==> config.mk <==
export PLATFORM = ihp-sg13g2
export DESIGN_NAME = fetch_unit
export DESIGN_NICKNAME = d
export VERILOG_FILES = /design/src/rtl/fetch_unit.sv
export SDC_FILE = /design/constraint.sdc
export NUM_CORES = 1
export LEC_CHECK = 0
export BUFFER_PORTS_ARGS = -buffer_cell sg13g2_buf_2
export CORE_MARGIN = 20
export CORE_UTILIZATION = 35
export DETAILED_ROUTE_END_ITERATION = 10
export PLACE_DENSITY_LB_ADDON = 0.08
export SYNTH_ARGS = -nofsm -noshare
export SYNTH_HDL_FRONTEND = slang
export SYNTH_SLANG_ARGS = --single-unit
==> constraint.sdc <==
create_clock -name clk -period 7.5 [get_ports clk]
set_clock_uncertainty 0.1 [all_clocks]
set_input_delay 0.375 -clock clk [delete_from_list [all_inputs] [get_ports clk]]
set_output_delay 0.375 -clock clk [all_outputs]
set_load 0.02 [all_outputs]
==> src/rtl/fetch_unit.sv <==
// fetch_unit: single-issue instruction fetch stage.
//
// Issues one instruction-memory request at a time, presents each returned word to decode
// together with its address, and absorbs one word while decode is stalled. A redirect
// (br_taken) flushes the presented and buffered instruction and restarts fetch at the
// word-aligned br_target. When a redirect arrives while a request is still outstanding,
// the unit waits for that response and discards it before fetching from the target.
//
// Parameters:
//   WORD      address / PC width
//   INST_SIZE instruction width
//   RESET_PC  first fetch address after reset
// Ports:
//   clk, rst    clock; asynchronous active-high reset
//   imem_req    request valid (high in REQ and DROP)
//   imem_addr   request byte address, stable until imem_ack
//   imem_ack    response for the pending request this cycle
//   imem_rdata  response data, valid with imem_ack
//   stall       decode cannot accept; if_* outputs hold
//   br_taken    redirect pulse
//   br_target   redirect address (low two bits ignored)
//   if_valid    if_inst/if_pc hold a live instruction
//   if_inst     instruction presented to decode
//   if_pc       address of if_inst
module fetch_unit #(
  parameter int unsigned    WORD      = 64,
  parameter int unsigned    INST_SIZE = 32,
  parameter logic [WORD-1:0] RESET_PC = '0
) (
  input  logic                 clk,
  input  logic                 rst,
  output logic                 imem_req,
  output logic [WORD-1:0]      imem_addr,
  input  logic                 imem_ack,
  input  logic [INST_SIZE-1:0] imem_rdata,
  input  logic                 stall,
  input  logic                 br_taken,
  input  logic [WORD-1:0]      br_target,
  output logic                 if_valid,
  output logic [INST_SIZE-1:0] if_inst,
  output logic [WORD-1:0]      if_pc
);

  typedef enum logic [1:0] {
    StReq  = 2'd0,
    StBuf  = 2'd1,
    StDrop = 2'd2
  } state_e;

  state_e                 state_q;
  logic [WORD-1:0]        pc_q;        // address of the pending (or next) request
  logic [WORD-1:0]        tgt_q;       // redirect target held while draining in DROP
  logic [INST_SIZE-1:0]   buf_inst_q;
  logic [WORD-1:0]        buf_pc_q;

  logic [WORD-1:0] br_aligned;
  logic [WORD-1:0] pc_plus4;

  assign br_aligned = {br_target[WORD-1:2], 2'b00};
  assign pc_plus4   = pc_q + WORD'(4);  // wraps modulo 2^WORD

  // Gated with rst so no request is visible while reset is held.
  assign imem_req  = (state_q != StBuf) && !rst;
  assign imem_addr = pc_q;

  always_ff @(posedge clk or posedge rst) begin
    if (rst) begin
      state_q    <= StReq;
      pc_q       <= RESET_PC;
      tgt_q      <= '0;
      buf_inst_q <= '0;
      buf_pc_q   <= '0;
      if_valid   <= 1'b0;
      if_inst    <= '0;
      if_pc      <= '0;
    end else begin
      unique case (state_q)
        StReq: begin
          if (br_taken) begin
            if_valid <= 1'b0;
            if (imem_ack) begin
              // Response consumed by this edge; drop it and go straight to the target.
              pc_q <= br_aligned;
            end else begin
              tgt_q   <= br_aligned;
              state_q <= StDrop;
            end
          end else if (imem_ack) begin
            pc_q <= pc_plus4;
            if (!if_valid || !stall) begin
              if_valid <= 1'b1;
              if_inst  <= imem_rdata;
              if_pc    <= pc_q;
            end else begin
              buf_inst_q <= imem_rdata;
              buf_pc_q   <= pc_q;
              state_q    <= StBuf;
            end
          end else if (!stall) begin
            if_valid <= 1'b0;
          end
        end

        StBuf: begin
          if (br_taken) begin
            if_valid <= 1'b0;
            pc_q     <= br_aligned;
            state_q  <= StReq;
          end else if (!stall) begin
            if_valid <= 1'b1;
            if_inst  <= buf_inst_q;
            if_pc    <= buf_pc_q;
            state_q  <= StReq;
          end
        end

        StDrop: begin
          if (imem_ack) begin
            // The stale response has arrived; a redirect in the same cycle wins over the
            // held target, otherwise waiting for a second ack would deadlock.
            pc_q    <= br_taken ? br_aligned : tgt_q;
            state_q <= StReq;
          end else if (br_taken) begin
            tgt_q <= br_aligned;
          end
          if (br_taken || !stall) begin
            if_valid <= 1'b0;
          end
        end

        default: state_q <= StReq;
      endcase
    end
  end

endmodule

# ---- After elaboration in Yosys (flattened, before gate mapping)
# Index checks and enable logic that the tools add are counted.
dict set report word_totals {
  output_inout_bits 162
  regBits 323
  input_bits 101
  elab_cells 86
}
dict set report classes {
  bitwise_logic 2
  n_addsub 1
  n_eq_ne 20
  mux 39
  reduce_logical 16
}
# cell n
set ops {}
lappend ops {{64-bit two-way mux} 14}
lappend ops {{64-bit case mux with 2 select lines} 2}
lappend ops {{64-bit case mux with 3 select lines} 1}
lappend ops {{32-bit two-way mux} 5}
lappend ops {{64-bit by 3-bit adder with 64-bit output, second input constant} 1}
lappend ops {{32-bit case mux with 2 select lines} 1}
lappend ops {{2-bit != test, second input constant} 11}
lappend ops {{2-bit two-way mux} 7}
lappend ops {{3-bit != test, second input constant} 4}
lappend ops {{4-bit AND reduction} 3}
lappend ops {{5-bit AND reduction} 2}
lappend ops {{4-bit != test, second input constant} 2}
lappend ops {{1-bit two-way mux} 7}
lappend ops {{2-bit case mux with 3 select lines} 1}
lappend ops {{6-bit AND reduction} 1}
lappend ops {{2-bit nonzero test} 2}
lappend ops {{1-bit logical NOT} 3}
lappend ops {{1-bit case mux with 3 select lines} 1}
lappend ops {{3-bit nonzero test} 1}
lappend ops {{2-bit by 1-bit equality test with 1-bit output, second input constant} 1}
lappend ops {{2-bit equality test, second input constant} 1}
lappend ops {{2-bit logical NOT} 1}
lappend ops {{1-bit logical OR} 2}
lappend ops {{2-bit by 1-bit != test with 1-bit output, second input constant} 1}
lappend ops {{other kinds (2)} 3}

# ---- Logic depth before layout (Yosys ltp)
# Gate-level depths: netlist of run 1.
dict set report logic_depth {
  depth_word 6
  depth_mapped 9
  mapped_depth_nobuf 5
}

# ---- Worst setup path after synthesis of run 1
# OpenSTA, ideal clock, no wires.
dict set report synth_timing {
  path_type {register to register}
  start {register pc_q[11] (netlist: imem_addr[11])}
  end {register pc_q[54] (netlist: imem_addr[54])}
  path_stages_with_launch 10
  setup_time_ns 0.139
  arrival_ns 1.377
  synth_period_minus_slack_ns 1.616
  slack_ns 5.884
  path_buffers 4
  required_ns 7.261
  path_cell_list {dfrbpq_1 -> buf_16 -> and4_1 -> buf_4 -> nand4_1 -> buf_4 -> nor4_2 -> buf_8 -> nand4_1 -> a221oi_1}
}
dict set report synth_via {
  elab_chain_cells 4
}
# element line_no
set synth_lines {}
lappend synth_lines {{start, declared} 51} ;# logic [WORD-1:0] pc_q;
lappend synth_lines {{start signal, assigned} 83} ;# pc_q <= br_aligned;
lappend synth_lines {{start signal, assigned} 89} ;# pc_q <= pc_plus4;
lappend synth_lines {{start signal, assigned} 107} ;# pc_q <= br_aligned;
lappend synth_lines {{64-bit by 3-bit adder with 64-bit output} 60} ;# assign pc_plus4 = pc_q + WORD'(4);
lappend synth_lines {{64-bit two-way mux} 88} ;# end else if (imem_ack) begin
lappend synth_lines {{64-bit two-way mux} 79} ;# if (br_taken) begin
lappend synth_lines {{64-bit case mux with 3 select lines} 77} ;# unique case (state_q)
# Every way passes these cells. The select of a mux whose other input is x is not followed.
# A chain may end at the register's enable or synchronous reset.

# ---- Worst setup path in the final report of run 1
dict set report layout_timing {
  start {register pc_q[10] (netlist: imem_addr[10])}
  end {register pc_q[62] (netlist: imem_addr[62])}
}
# Same word-level chain as after synthesis.

==> results of run 1 <==
-- layout make-up --
class	count	area [sq um]
clock buffers	58	2630
fillers	5004	47400
multi-input cells	1130	11700
inverters	95	517
flip-flops and latches	323	15800
repair buffers	464	3840
-- registers in the layout, summed over array words and instances (netlist names) --
name and flops:
if_pc 64, if_valid 1, state_q 2, if_inst 32
buf_inst_q 32, tgt_q 64, imem_addr 64, buf_pc_q 64
-- cells in the mapped netlist, types with 7 or more instances --
library cell,number,area share [%]
a21o_1,18,0.78
a21oi_1,103,3.2
a221oi_1,33,1.6
a22oi_1,55,2.0
and2_1,26,0.81
and4_1,15,0.74
buf_1,107,2.7
buf_2,20,0.62
buf_4,7,0.35
dfrbpq_1,323,54
inv_1,95,1.8
mux2_1,150,9.3
nand2_1,255,6.3
nand2b_1,24,0.74
nand3_1,36,1.1
nand4_1,30,1.1
nor2_1,71,1.8
nor3_1,31,0.96
nor4_1,16,0.60
o21ai_1,237,7.3
-- cells by family after synthesis --
group | Yosys count | share of synthesized area, %
buffers and inverters | 236 | 6.03
AO/OA/AOI/OAI | 446 | 15.0
AND/OR/NAND/NOR | 528 | 15.3
flip-flops | 323 | 54.1
XOR/XNOR | 6 | 0.298
multiplexers | 150 | 9.30
-- per-stage QoR --
stage | power, uW | worst slack [ns] | utilization (%) | std cells
2_1_floorplan | 3510 | 1.37 | - | 1689
3_3_place_gp | 3790 | 4.74 | 38.9 | 2012
3_5_place_dp | 3800 | 4.71 | 38.9 | 2012
4_1_cts | 5490 | 4.92 | 42.1 | 2070
5_1_grt | 5660 | 4.74 | 42.1 | 2070
6_report | 5450 | 4.94 | 42.1 | 2070
-- power by group through the flow --
stage	registers [uW]	logic, uW	clock network (uW)
floorplan	3120	383	0
global placement	3010	785	0
detailed placement	3010	791	0
CTS	3000	792	1700
global route	3030	867	1770
finish	3000	777	1680
-- metal layers --
metal	up-vias	wire length [um]	track usage (%)
Metal5	-	6	0
Metal4	4	1680	0.102
Metal3	290	34900	14.9
Metal2	6421	35400	19.4
Metal1	6911	-	-
-- critical path: stages (launching register included) --
cell and delay (ns):
dfrbpq_1 0.34, nand3_1 0.42, nor4_2 0.56, nand4_1 0.48
buf_1 0.24, or2_1 0.14, a221oi_1 0.13
-- worst min-delay path by stage --
stage,from,endpoint,depth (start not counted)
2_1_floorplan,tgt_q[0]$_DFFE_PP0P_,tgt_q[0]$_DFFE_PP0P_,1
5_1_grt,imem_rdata[29],buf_inst_q[29]$_DFFE_PP0P_,2
3_3_place_gp,tgt_q[1]$_DFFE_PP0P_,tgt_q[1]$_DFFE_PP0P_,1
6_report,tgt_q[1]$_DFFE_PP0P_,tgt_q[1]$_DFFE_PP0P_,1
4_1_cts,imem_rdata[4],buf_inst_q[4]$_DFFE_PP0P_,2
3_5_place_dp,tgt_q[0]$_DFFE_PP0P_,tgt_q[0]$_DFFE_PP0P_,1
==> flow_metrics.env, run 1 <==
export IMPL_avgRoutedWirePerCell_um=34.8
export IMPL_powerDensity_mw_per_mm2=158
export IMPL_grt_max_degree=9
export IMPL_num_vias=13600
export IMPL_setup_viol=0
export IMPL_rsz0062_at_grt="false"
export IMPL_drive_above_1_share_pct=15.7
export IMPL_mostFrequentLayoutCells="dfrbpq_1 (323), buf_2 (260), nand2_1 (255)"
export IMPL_maxSlewHeadroom_pct=70.2
export IMPL_area_delta_synth_final_pct=17.9
export IMPL_finalInstanceArea_sq_mm=0.0345
export IMPL_crit_arrival_ns=2.60
export IMPL_grt_pass1_wl_um=105000
export IMPL_final_common_cell="dfrbpq_1"
export IMPL_clockPowerShare_pct=30.8
export IMPL_drv_fanout=0
export IMPL_startpoint="imem_addr[10]$_DFFE_PP0P_"
export IMPL_cts_buffers=50
export IMPL_synthDistinctLibCells=31
export IMPL_dp_final_hpwl_um=57000
export IMPL_num_io_pins=263
export IMPL_tns_ns=0
export IMPL_rrSetupSlack_ns=4.94
export IMPL_drv_cap=0
export IMPL_start_util_pct=35.7
export IMPL_drt_first_pass_iters=5
export IMPL_peakVddDrop_v=0.00423
export IMPL_sw_frac_of_total_pct=21.7
export IMPL_clkTransAtPathRegs_ns=0.03
export IMPL_clock_latency_ns=0.28
export IMPL_drv_slew=0
export IMPL_ys_seq_area_share_pct=54.1
export IMPL_cp_required_ns=7.54
export IMPL_start_kind="flop"
export IMPL_drc=0
export IMPL_syn_area_sq_mm=0.0293
export IMPL_antenna_left=0
export IMPL_r2r_end="imem_addr[62]$_DFFE_PP0P_"
export IMPL_reg2regPathDepth=6
export IMPL_syn_inst=1689
export IMPL_grt_pass1_vias=13900
export IMPL_antenna_found_initial=0
export IMPL_hold_viol=0
export IMPL_hold_ws_ns=0.175
export IMPL_power_switching_uw=1180
export IMPL_num_antenna_cells=0
export IMPL_hold_buffers=0
export IMPL_std_cell_rows=75
export IMPL_chipWidth_um=329
export IMPL_core_sq_mm=0.0819
export IMPL_gp_congestion=0.515
export IMPL_path_class="flop to flop"
export IMPL_fmax_mhz=391
export IMPL_cts_tree="built"
export IMPL_pwr_share_comb_pct=14.2
export IMPL_placed_cell_area_sq_mm=0.0319
export IMPL_tightest_slew_ns=0.747
export IMPL_viasPerCell=6.58
export IMPL_grt_overflow_total=0
export IMPL_grt_total_usage_pct=8.49
export IMPL_port_buffers=260
export IMPL_period_needed_ns=2.56
export IMPL_die_y_um=329
export IMPL_clkSinkCount=323
export IMPL_cts_root_buf="buf_16"
export IMPL_yosysWarnings=1
export IMPL_end_kind="flop"
export IMPL_drtIter0Drc=755
export IMPL_tapCellCount=0
export IMPL_syn_area_per_cell_sq_um=17.3
export IMPL_internal_power_uw=4270
export IMPL_cts_resized=0
export IMPL_rr_startpoint="imem_addr[10]$_DFFE_PP0P_"
export IMPL_synth_flop_cell="dfrbpq_1"
export IMPL_seq_power_share_pct=54.9
export IMPL_dieArea_sq_mm=0.108
export IMPL_leakage_uw=3.18
export IMPL_status="finished clean"
export IMPL_htreeDepth=3
export IMPL_nets=2165
export IMPL_syn_num_nets=1790
export IMPL_cp_endpoint="imem_addr[62]$_DFFE_PP0P_"
export IMPL_post_cts_setup_buffers=0
export IMPL_fin_crit_sh_pct=34.1
export IMPL_cts_buffer_depth=3
export IMPL_ys_ff_latch=323
export IMPL_wl_um=72100
export IMPL_hp_class="flop to flop"
export IMPL_crit_fanout=8
Note: power is estimated with default switching activity, not from simulation.
==> run 2, diff against run 1 <==
==> constraint.sdc (replaced) <==
create_clock -name clk -period 2.5 [get_ports clk]
set_clock_uncertainty 0.1 [all_clocks]
set_input_delay 0.125 -clock clk [delete_from_list [all_inputs] [get_ports clk]]
set_output_delay 0.125 -clock clk [all_outputs]
set_load 0.02 [all_outputs]
==> run 2 against run 1 <==
Clock power grew to 3.0 times the previous value. Flip-flop and latch count unchanged. Fmax is 22% higher. Clock-buffer cell count stayed put. Sequential share of layout area fell by 2.4 points. Non-clock buffer count increased by 129. Critical path depth up 2. Wire length increased by 3.4%. Hold slack lost 0.044 ns. Worst setup slack worse by 4.5 ns. First-iteration DRC count up 3.6%. Critical path type unchanged. Critical endpoint is now if_pc[5]$_DFFE_PP0P_. Largest cell class unchanged. Largest power group unchanged.
==> flow_metrics.env, run 2 (same netlist as run 1, synthesis figures left out) <==
export IMPL_peakVddDrop_v=0.00486
export IMPL_start_kind="flop"
export IMPL_period_needed_ns=2.09
export IMPL_clockPowerShare_pct=30.6
export IMPL_hold_buffers=99
export IMPL_num_io_pins=263
export IMPL_tightest_slew_ns=0.669
export IMPL_drv_slew=0
export IMPL_pre_cts_ws_ns=0.385
export IMPL_cts_buffer_depth=3
export IMPL_end_kind="flop"
export IMPL_wl_um=74500
export IMPL_powerDensity_mw_per_mm2=453
export IMPL_hold_ws_ns=0.131
export IMPL_hp_class="input pin to asynchronous set/reset pin"
export IMPL_fin_util_pct=44.4
export IMPL_clock_latency_ns=0.28
export IMPL_route_metal3_wl_um=35000
export IMPL_maxSlewHeadroom_pct=73.3
export IMPL_cts_tree="built"
export IMPL_final_common_cell="dfrbpq_1"
export IMPL_status="finished clean"
export IMPL_tns_ns=0
export IMPL_drv_cap=0
export IMPL_port_buffers=260
export IMPL_drive_above_1_share_pct=15.4
export IMPL_chipWidth_um=329
export IMPL_fin_crit_sh_pct=83.6
export IMPL_cts_resized=0
export IMPL_tapCellCount=0
export IMPL_area_delta_synth_final_pct=24.3
export IMPL_htreeDepth=3
export IMPL_fmax_mhz=478
export IMPL_cts_root_buf="buf_16"
export IMPL_mostFrequentLayoutCells="dfrbpq_1 (323), buf_2 (272), nand2_1 (255)"
export IMPL_sw_frac_of_total_pct=21.7
export IMPL_num_antenna_cells=0
export IMPL_clkSinkCount=323
export IMPL_grt_pass1_vias=14600
export IMPL_wl_metal4_um=1710
export IMPL_cts_buffers=50
export IMPL_pwr_share_comb_pct=14.9
export IMPL_avgRoutedWirePerCell_um=33.9
export IMPL_drt_first_pass_iters=5
export IMPL_grt_total_usage_pct=8.82
export IMPL_viasPerCell=6.37
export IMPL_drc=0
export IMPL_startpoint="state_q[0]$_DFFE_PP0P_"
export IMPL_post_cts_setup_buffers=0
export IMPL_drtIter0Drc=782
export IMPL_setup_slack_ns=0.409
export IMPL_antenna_left=0
export IMPL_crit_fanout=8
export IMPL_dp_final_hpwl_um=58600
export IMPL_power_switching_uw=3580
export IMPL_nets=2294
export IMPL_dieArea_sq_mm=0.108
export IMPL_gp_congestion=0.516
export IMPL_rsz0062_at_grt="false"
export IMPL_rr_startpoint="state_q[0]$_DFFE_PP0P_"
export IMPL_num_vias=14000
export IMPL_std_cell_rows=75
export IMPL_clkTransAtPathRegs_ns=0.02
export IMPL_antenna_found_initial=1
export IMPL_path_class="flop to flop"
export IMPL_grt_max_degree=9
export IMPL_setup_viol=0
export IMPL_internal_power_uw=12900
export IMPL_cp_required_ns=2.55
export IMPL_seq_power_share_pct=54.5
export IMPL_drv_fanout=0
export IMPL_start_util_pct=35.7
export IMPL_die_y_um=329
export IMPL_leakage_uw=3.09
export IMPL_wl_metal2_um=37800
export IMPL_grt_overflow_total=0
export IMPL_core_sq_mm=0.0819
export IMPL_grt_pass1_wl_um=109000
export IMPL_hold_viol=0
export IMPL_crit_arrival_ns=2.14
-- run 2: changes by cell type in the layout (fill, tap and decap cells not counted) --
| cell | change |
|---|---|
| buf_4 | +2 |
| buf_1 | +16 |
| inv_1 | -1 |
| dlygate4sd3_1 | +99 |
| inv_4 | +1 |
| buf_2 | +12 |
-- run 2: area by class of cell --
class,count,area (sq um)
timing repair buffer,593,5710
inverter,95,523
sequential,323,15800
fill,4919,45600
clock buffer,58,2630
multi-input combinational,1130,11700
-- run 2: worst max-delay path, stage by stage, from the launching register on --
cell and delay (ns):
dfrbpq_1 0.27, nor2b_1 0.46, buf_1 0.28, buf_1 0.23
buf_1 0.21, buf_1 0.19, nor2_1 0.06, a21oi_1 0.09
o21ai_1 0.07
-- run 2: layer usage --
metal   up-vias  track usage [%]  share of wire (%)
Metal2     6565             20.7                 51
Metal1     7193                -                  -
Metal5        -                0             0.0094
Metal3      242             15.0                 47
Metal4        2            0.106                2.3
-- run 2: per-stage QoR --
stage	cells	power [uW]	cell area (sq um)
CTS	2199	16600	36400
global route	2199	17100	36400
global placement	2042	11400	32100
finish	2199	16500	36400
floorplan	1689	10400	29300
detailed placement	2042	11400	32100
-- run 2: power groups by stage --
stage	sequential (uW)	combinational (uW)	clock [uW]
6_report	8980	2460	5040
5_1_grt	9090	2740	5300
4_1_cts	8990	2510	5090
3_5_place_dp	9040	2400	0
3_3_place_gp	9020	2390	0
2_1_floorplan	9240	1150	0
-- run 2: path summary, 6_finish.rpt --
kind,cells after the start,end,slack [ns]
max,8,if_pc[5]$_DFFE_PP0P_,0.41
min reg2reg,1,tgt_q[1]$_DFFE_PP0P_,0.18
min,3,if_pc[56]$_DFFE_PP0P_,0.13
min in group clk,1,tgt_q[1]$_DFFE_PP0P_,0.18
max in group asynchronous,6,imem_addr[19]$_DFFE_PP0P_,1.51
max reg2reg,8,if_pc[5]$_DFFE_PP0P_,0.41
==> run 3, diff against run 2 <==
==> constraint.sdc (replaced) <==
create_clock -name clk -period 1.7 [get_ports clk]
set_clock_uncertainty 0.1 [all_clocks]
set_input_delay 0.085 -clock clk [delete_from_list [all_inputs] [get_ports clk]]
set_output_delay 0.085 -clock clk [all_outputs]
set_load 0.02 [all_outputs]
==> run 3 against run 2 <==
Worst setup slack got worse by 0.31 ns. Largest power group unchanged. Sequential share of layout area is 1.2 points lower. Design area grew 2.9%. Register-to-register slack worse by 0.31 ns. Critical path type unchanged. Via count up 2.9%. Utilization increased by 1.3 points. Combinational power grew 57%.
==> flow_metrics.env, run 3 (same netlist as run 1, synthesis figures left out) <==
export IMPL_status="finished clean"
export IMPL_start_kind="flop"
export IMPL_clkTransAtPathRegs_ns=0.03
export IMPL_drtIter0Drc=702
export IMPL_drv_cap=0
export IMPL_tightest_slew_ns=0.384
export IMPL_gp_congestion=0.517
export IMPL_rsz0062_at_grt="true"
export IMPL_leakage_uw=3.03
export IMPL_antenna_found_initial=1
export IMPL_hold_depth=4
export IMPL_start_util_pct=35.7
export IMPL_area_delta_synth_final_pct=27.8
export IMPL_wl_um=76300
export IMPL_crit_arrival_ns=1.64
export IMPL_num_antenna_cells=0
export IMPL_std_cell_rows=75
export IMPL_clkSinkCount=323
export IMPL_grt_total_usage_pct=9.04
export IMPL_cts_root_buf="buf_16"
export IMPL_grt_max_degree=9
export IMPL_chipWidth_um=329
export IMPL_port_buffers=260
export IMPL_route_metal3_wl_um=35800
export IMPL_period_needed_ns=1.60
export IMPL_hp_class="input pin to flop"
export IMPL_clock_latency_ns=0.29
export IMPL_cts_tree="built"
export IMPL_grt_pass1_vias=15100
export IMPL_num_vias=14400
export IMPL_setup_slack_ns=0.101
export IMPL_wl_metal2_um=38900
export IMPL_rr_startpoint="imem_addr[4]$_DFFE_PP0P_"
export IMPL_tns_ns=0
export IMPL_dieArea_sq_mm=0.108
export IMPL_num_io_pins=263
export IMPL_rrSetupSlack_ns=0.10
export IMPL_antenna_left=0
export IMPL_grt_overflow_total=0
export IMPL_path_cells="nand3_1 -> buf_8 -> or4_1 -> nor4_2 -> buf_8 -> nand4_1 -> a221oi_1"
export IMPL_drc=0
export IMPL_nets=2392
export IMPL_hold_viol=0
export IMPL_final_common_cell="dfrbpq_1"
export IMPL_tapCellCount=0
export IMPL_powerDensity_mw_per_mm2=653
export IMPL_viasPerCell=6.28
export IMPL_hold_ws_ns=0.0710
export IMPL_power_total_uw=24400
export IMPL_mostFrequentLayoutCells="dfrbpq_1 (322), buf_2 (304), buf_1 (265)"
export IMPL_drv_fanout=0
export IMPL_critPathMostFrequentCell="buf_8"
export IMPL_htreeDepth=3
export IMPL_drt_first_pass_iters=4
export IMPL_drv_slew=0
export IMPL_grt_pass1_wl_um=113000
export IMPL_wl_metal4_um=1590
export IMPL_fin_crit_sh_pct=94.1
export IMPL_cts_buffer_depth=3
export IMPL_peakVddDrop_v=0.0182
export IMPL_r2r_end="imem_addr[54]$_DFFE_PP0P_"
export IMPL_cts_buffers=50
export IMPL_hp_start="imem_ack"
export IMPL_maxSlewHeadroom_pct=84.7
export IMPL_crit_fanout=8
export IMPL_min_delay_worst_endpoint="state_q[1]$_DFFE_PP0P_"
export IMPL_fmax_mhz=625
export IMPL_slowest_stage="or4_1"
export IMPL_setup_viol=0
export IMPL_reg2regPathDepth=7
export IMPL_max_stage_delay_ns=0.26
export IMPL_avgRoutedWirePerCell_um=33.2
export IMPL_pre_cts_ws_ns=-0.00894
export IMPL_core_sq_mm=0.0819
export IMPL_drive_above_1_share_pct=17.2
export IMPL_cp_required_ns=1.74
export IMPL_path_class="flop to flop"
export IMPL_dp_final_hpwl_um=59800
export IMPL_die_y_um=329
export IMPL_end_kind="flop"
[run 3: cell count changes in the layout (fill, tap and decap cells not counted), sizes merged]
cell  before  now
buf      552  650
[run 3: worst max-delay path by stage]
stage | startpoint | end | slack, ns | cells past startpoint
2_1_floorplan | imem_addr[11]$_DFFE_PP0P_ | imem_addr[54]$_DFFE_PP0P_ | 0.08 | 9
3_3_place_gp | imem_addr[4]$_DFFE_PP0P_ | imem_addr[32]$_DFFE_PP0P_ | -0.01 | 8
3_5_place_dp | imem_addr[4]$_DFFE_PP0P_ | imem_addr[32]$_DFFE_PP0P_ | -0.009 | 8
4_1_cts | state_q[0]$_DFFE_PP0P_ | imem_req | 0.005 | 6
5_1_grt | imem_addr[4]$_DFFE_PP0P_ | imem_addr[54]$_DFFE_PP0P_ | -0.007 | 7
6_report | imem_addr[4]$_DFFE_PP0P_ | imem_addr[54]$_DFFE_PP0P_ | 0.10 | 7
[run 3: what timing repair did]
item,in CTS,in global routing
setup buffers,0,7
endpoints found under the hold margin,168,0
pin swaps,0,8
cloned,0,0
resized for setup,2,10
endpoints found under the setup margin,8,37
hold buffers,99,0
[run 3: cell type report]
cell class                      instances  area [sq um]
Multi-Input combinational cell       1130         11700
Fill cell                            4897         44500
Timing Repair Buffer                  691          6720
Sequential cell                       323         15800
Clock buffer                           58          2630
Inverter                               95           530
[run 3: worst max-delay path: cells and delay by family (launching register included)]
kind	cells	cell delay (ns)
AO/OA/AOI/OAI	1	0.17
buffers and inverters	2	0.25
flip-flops	1	0.20
AND/OR/NAND/NOR	4	0.72
[run 3: through the flow]
step                cell area, sq um  util, %  cells
detailed placement             33100     40.4   2133
floorplan                      29300        -   1689
finish                         37400     45.7   2297
global placement               33000     40.3   2131
CTS                            37300     45.5   2290
global route                   37400     45.7   2297
[run 3: power by group]
part           internal, uW  switching, uW
clock network          4960           2470
registers             12500            628
logic                  1610           2250
total                 19100           5350
[run 3: per-layer routing]
| layer | vias to the layer above | share of wire [%] | track usage [%] |
|---|---|---|---|
| Metal5 | - | 0.018 | 0 |
| Metal1 | 7383 | - | - |
| Metal3 | 243 | 47 | 15.3 |
| Metal4 | 2 | 2.1 | 0.114 |
| Metal2 | 6786 | 51 | 21.3 |
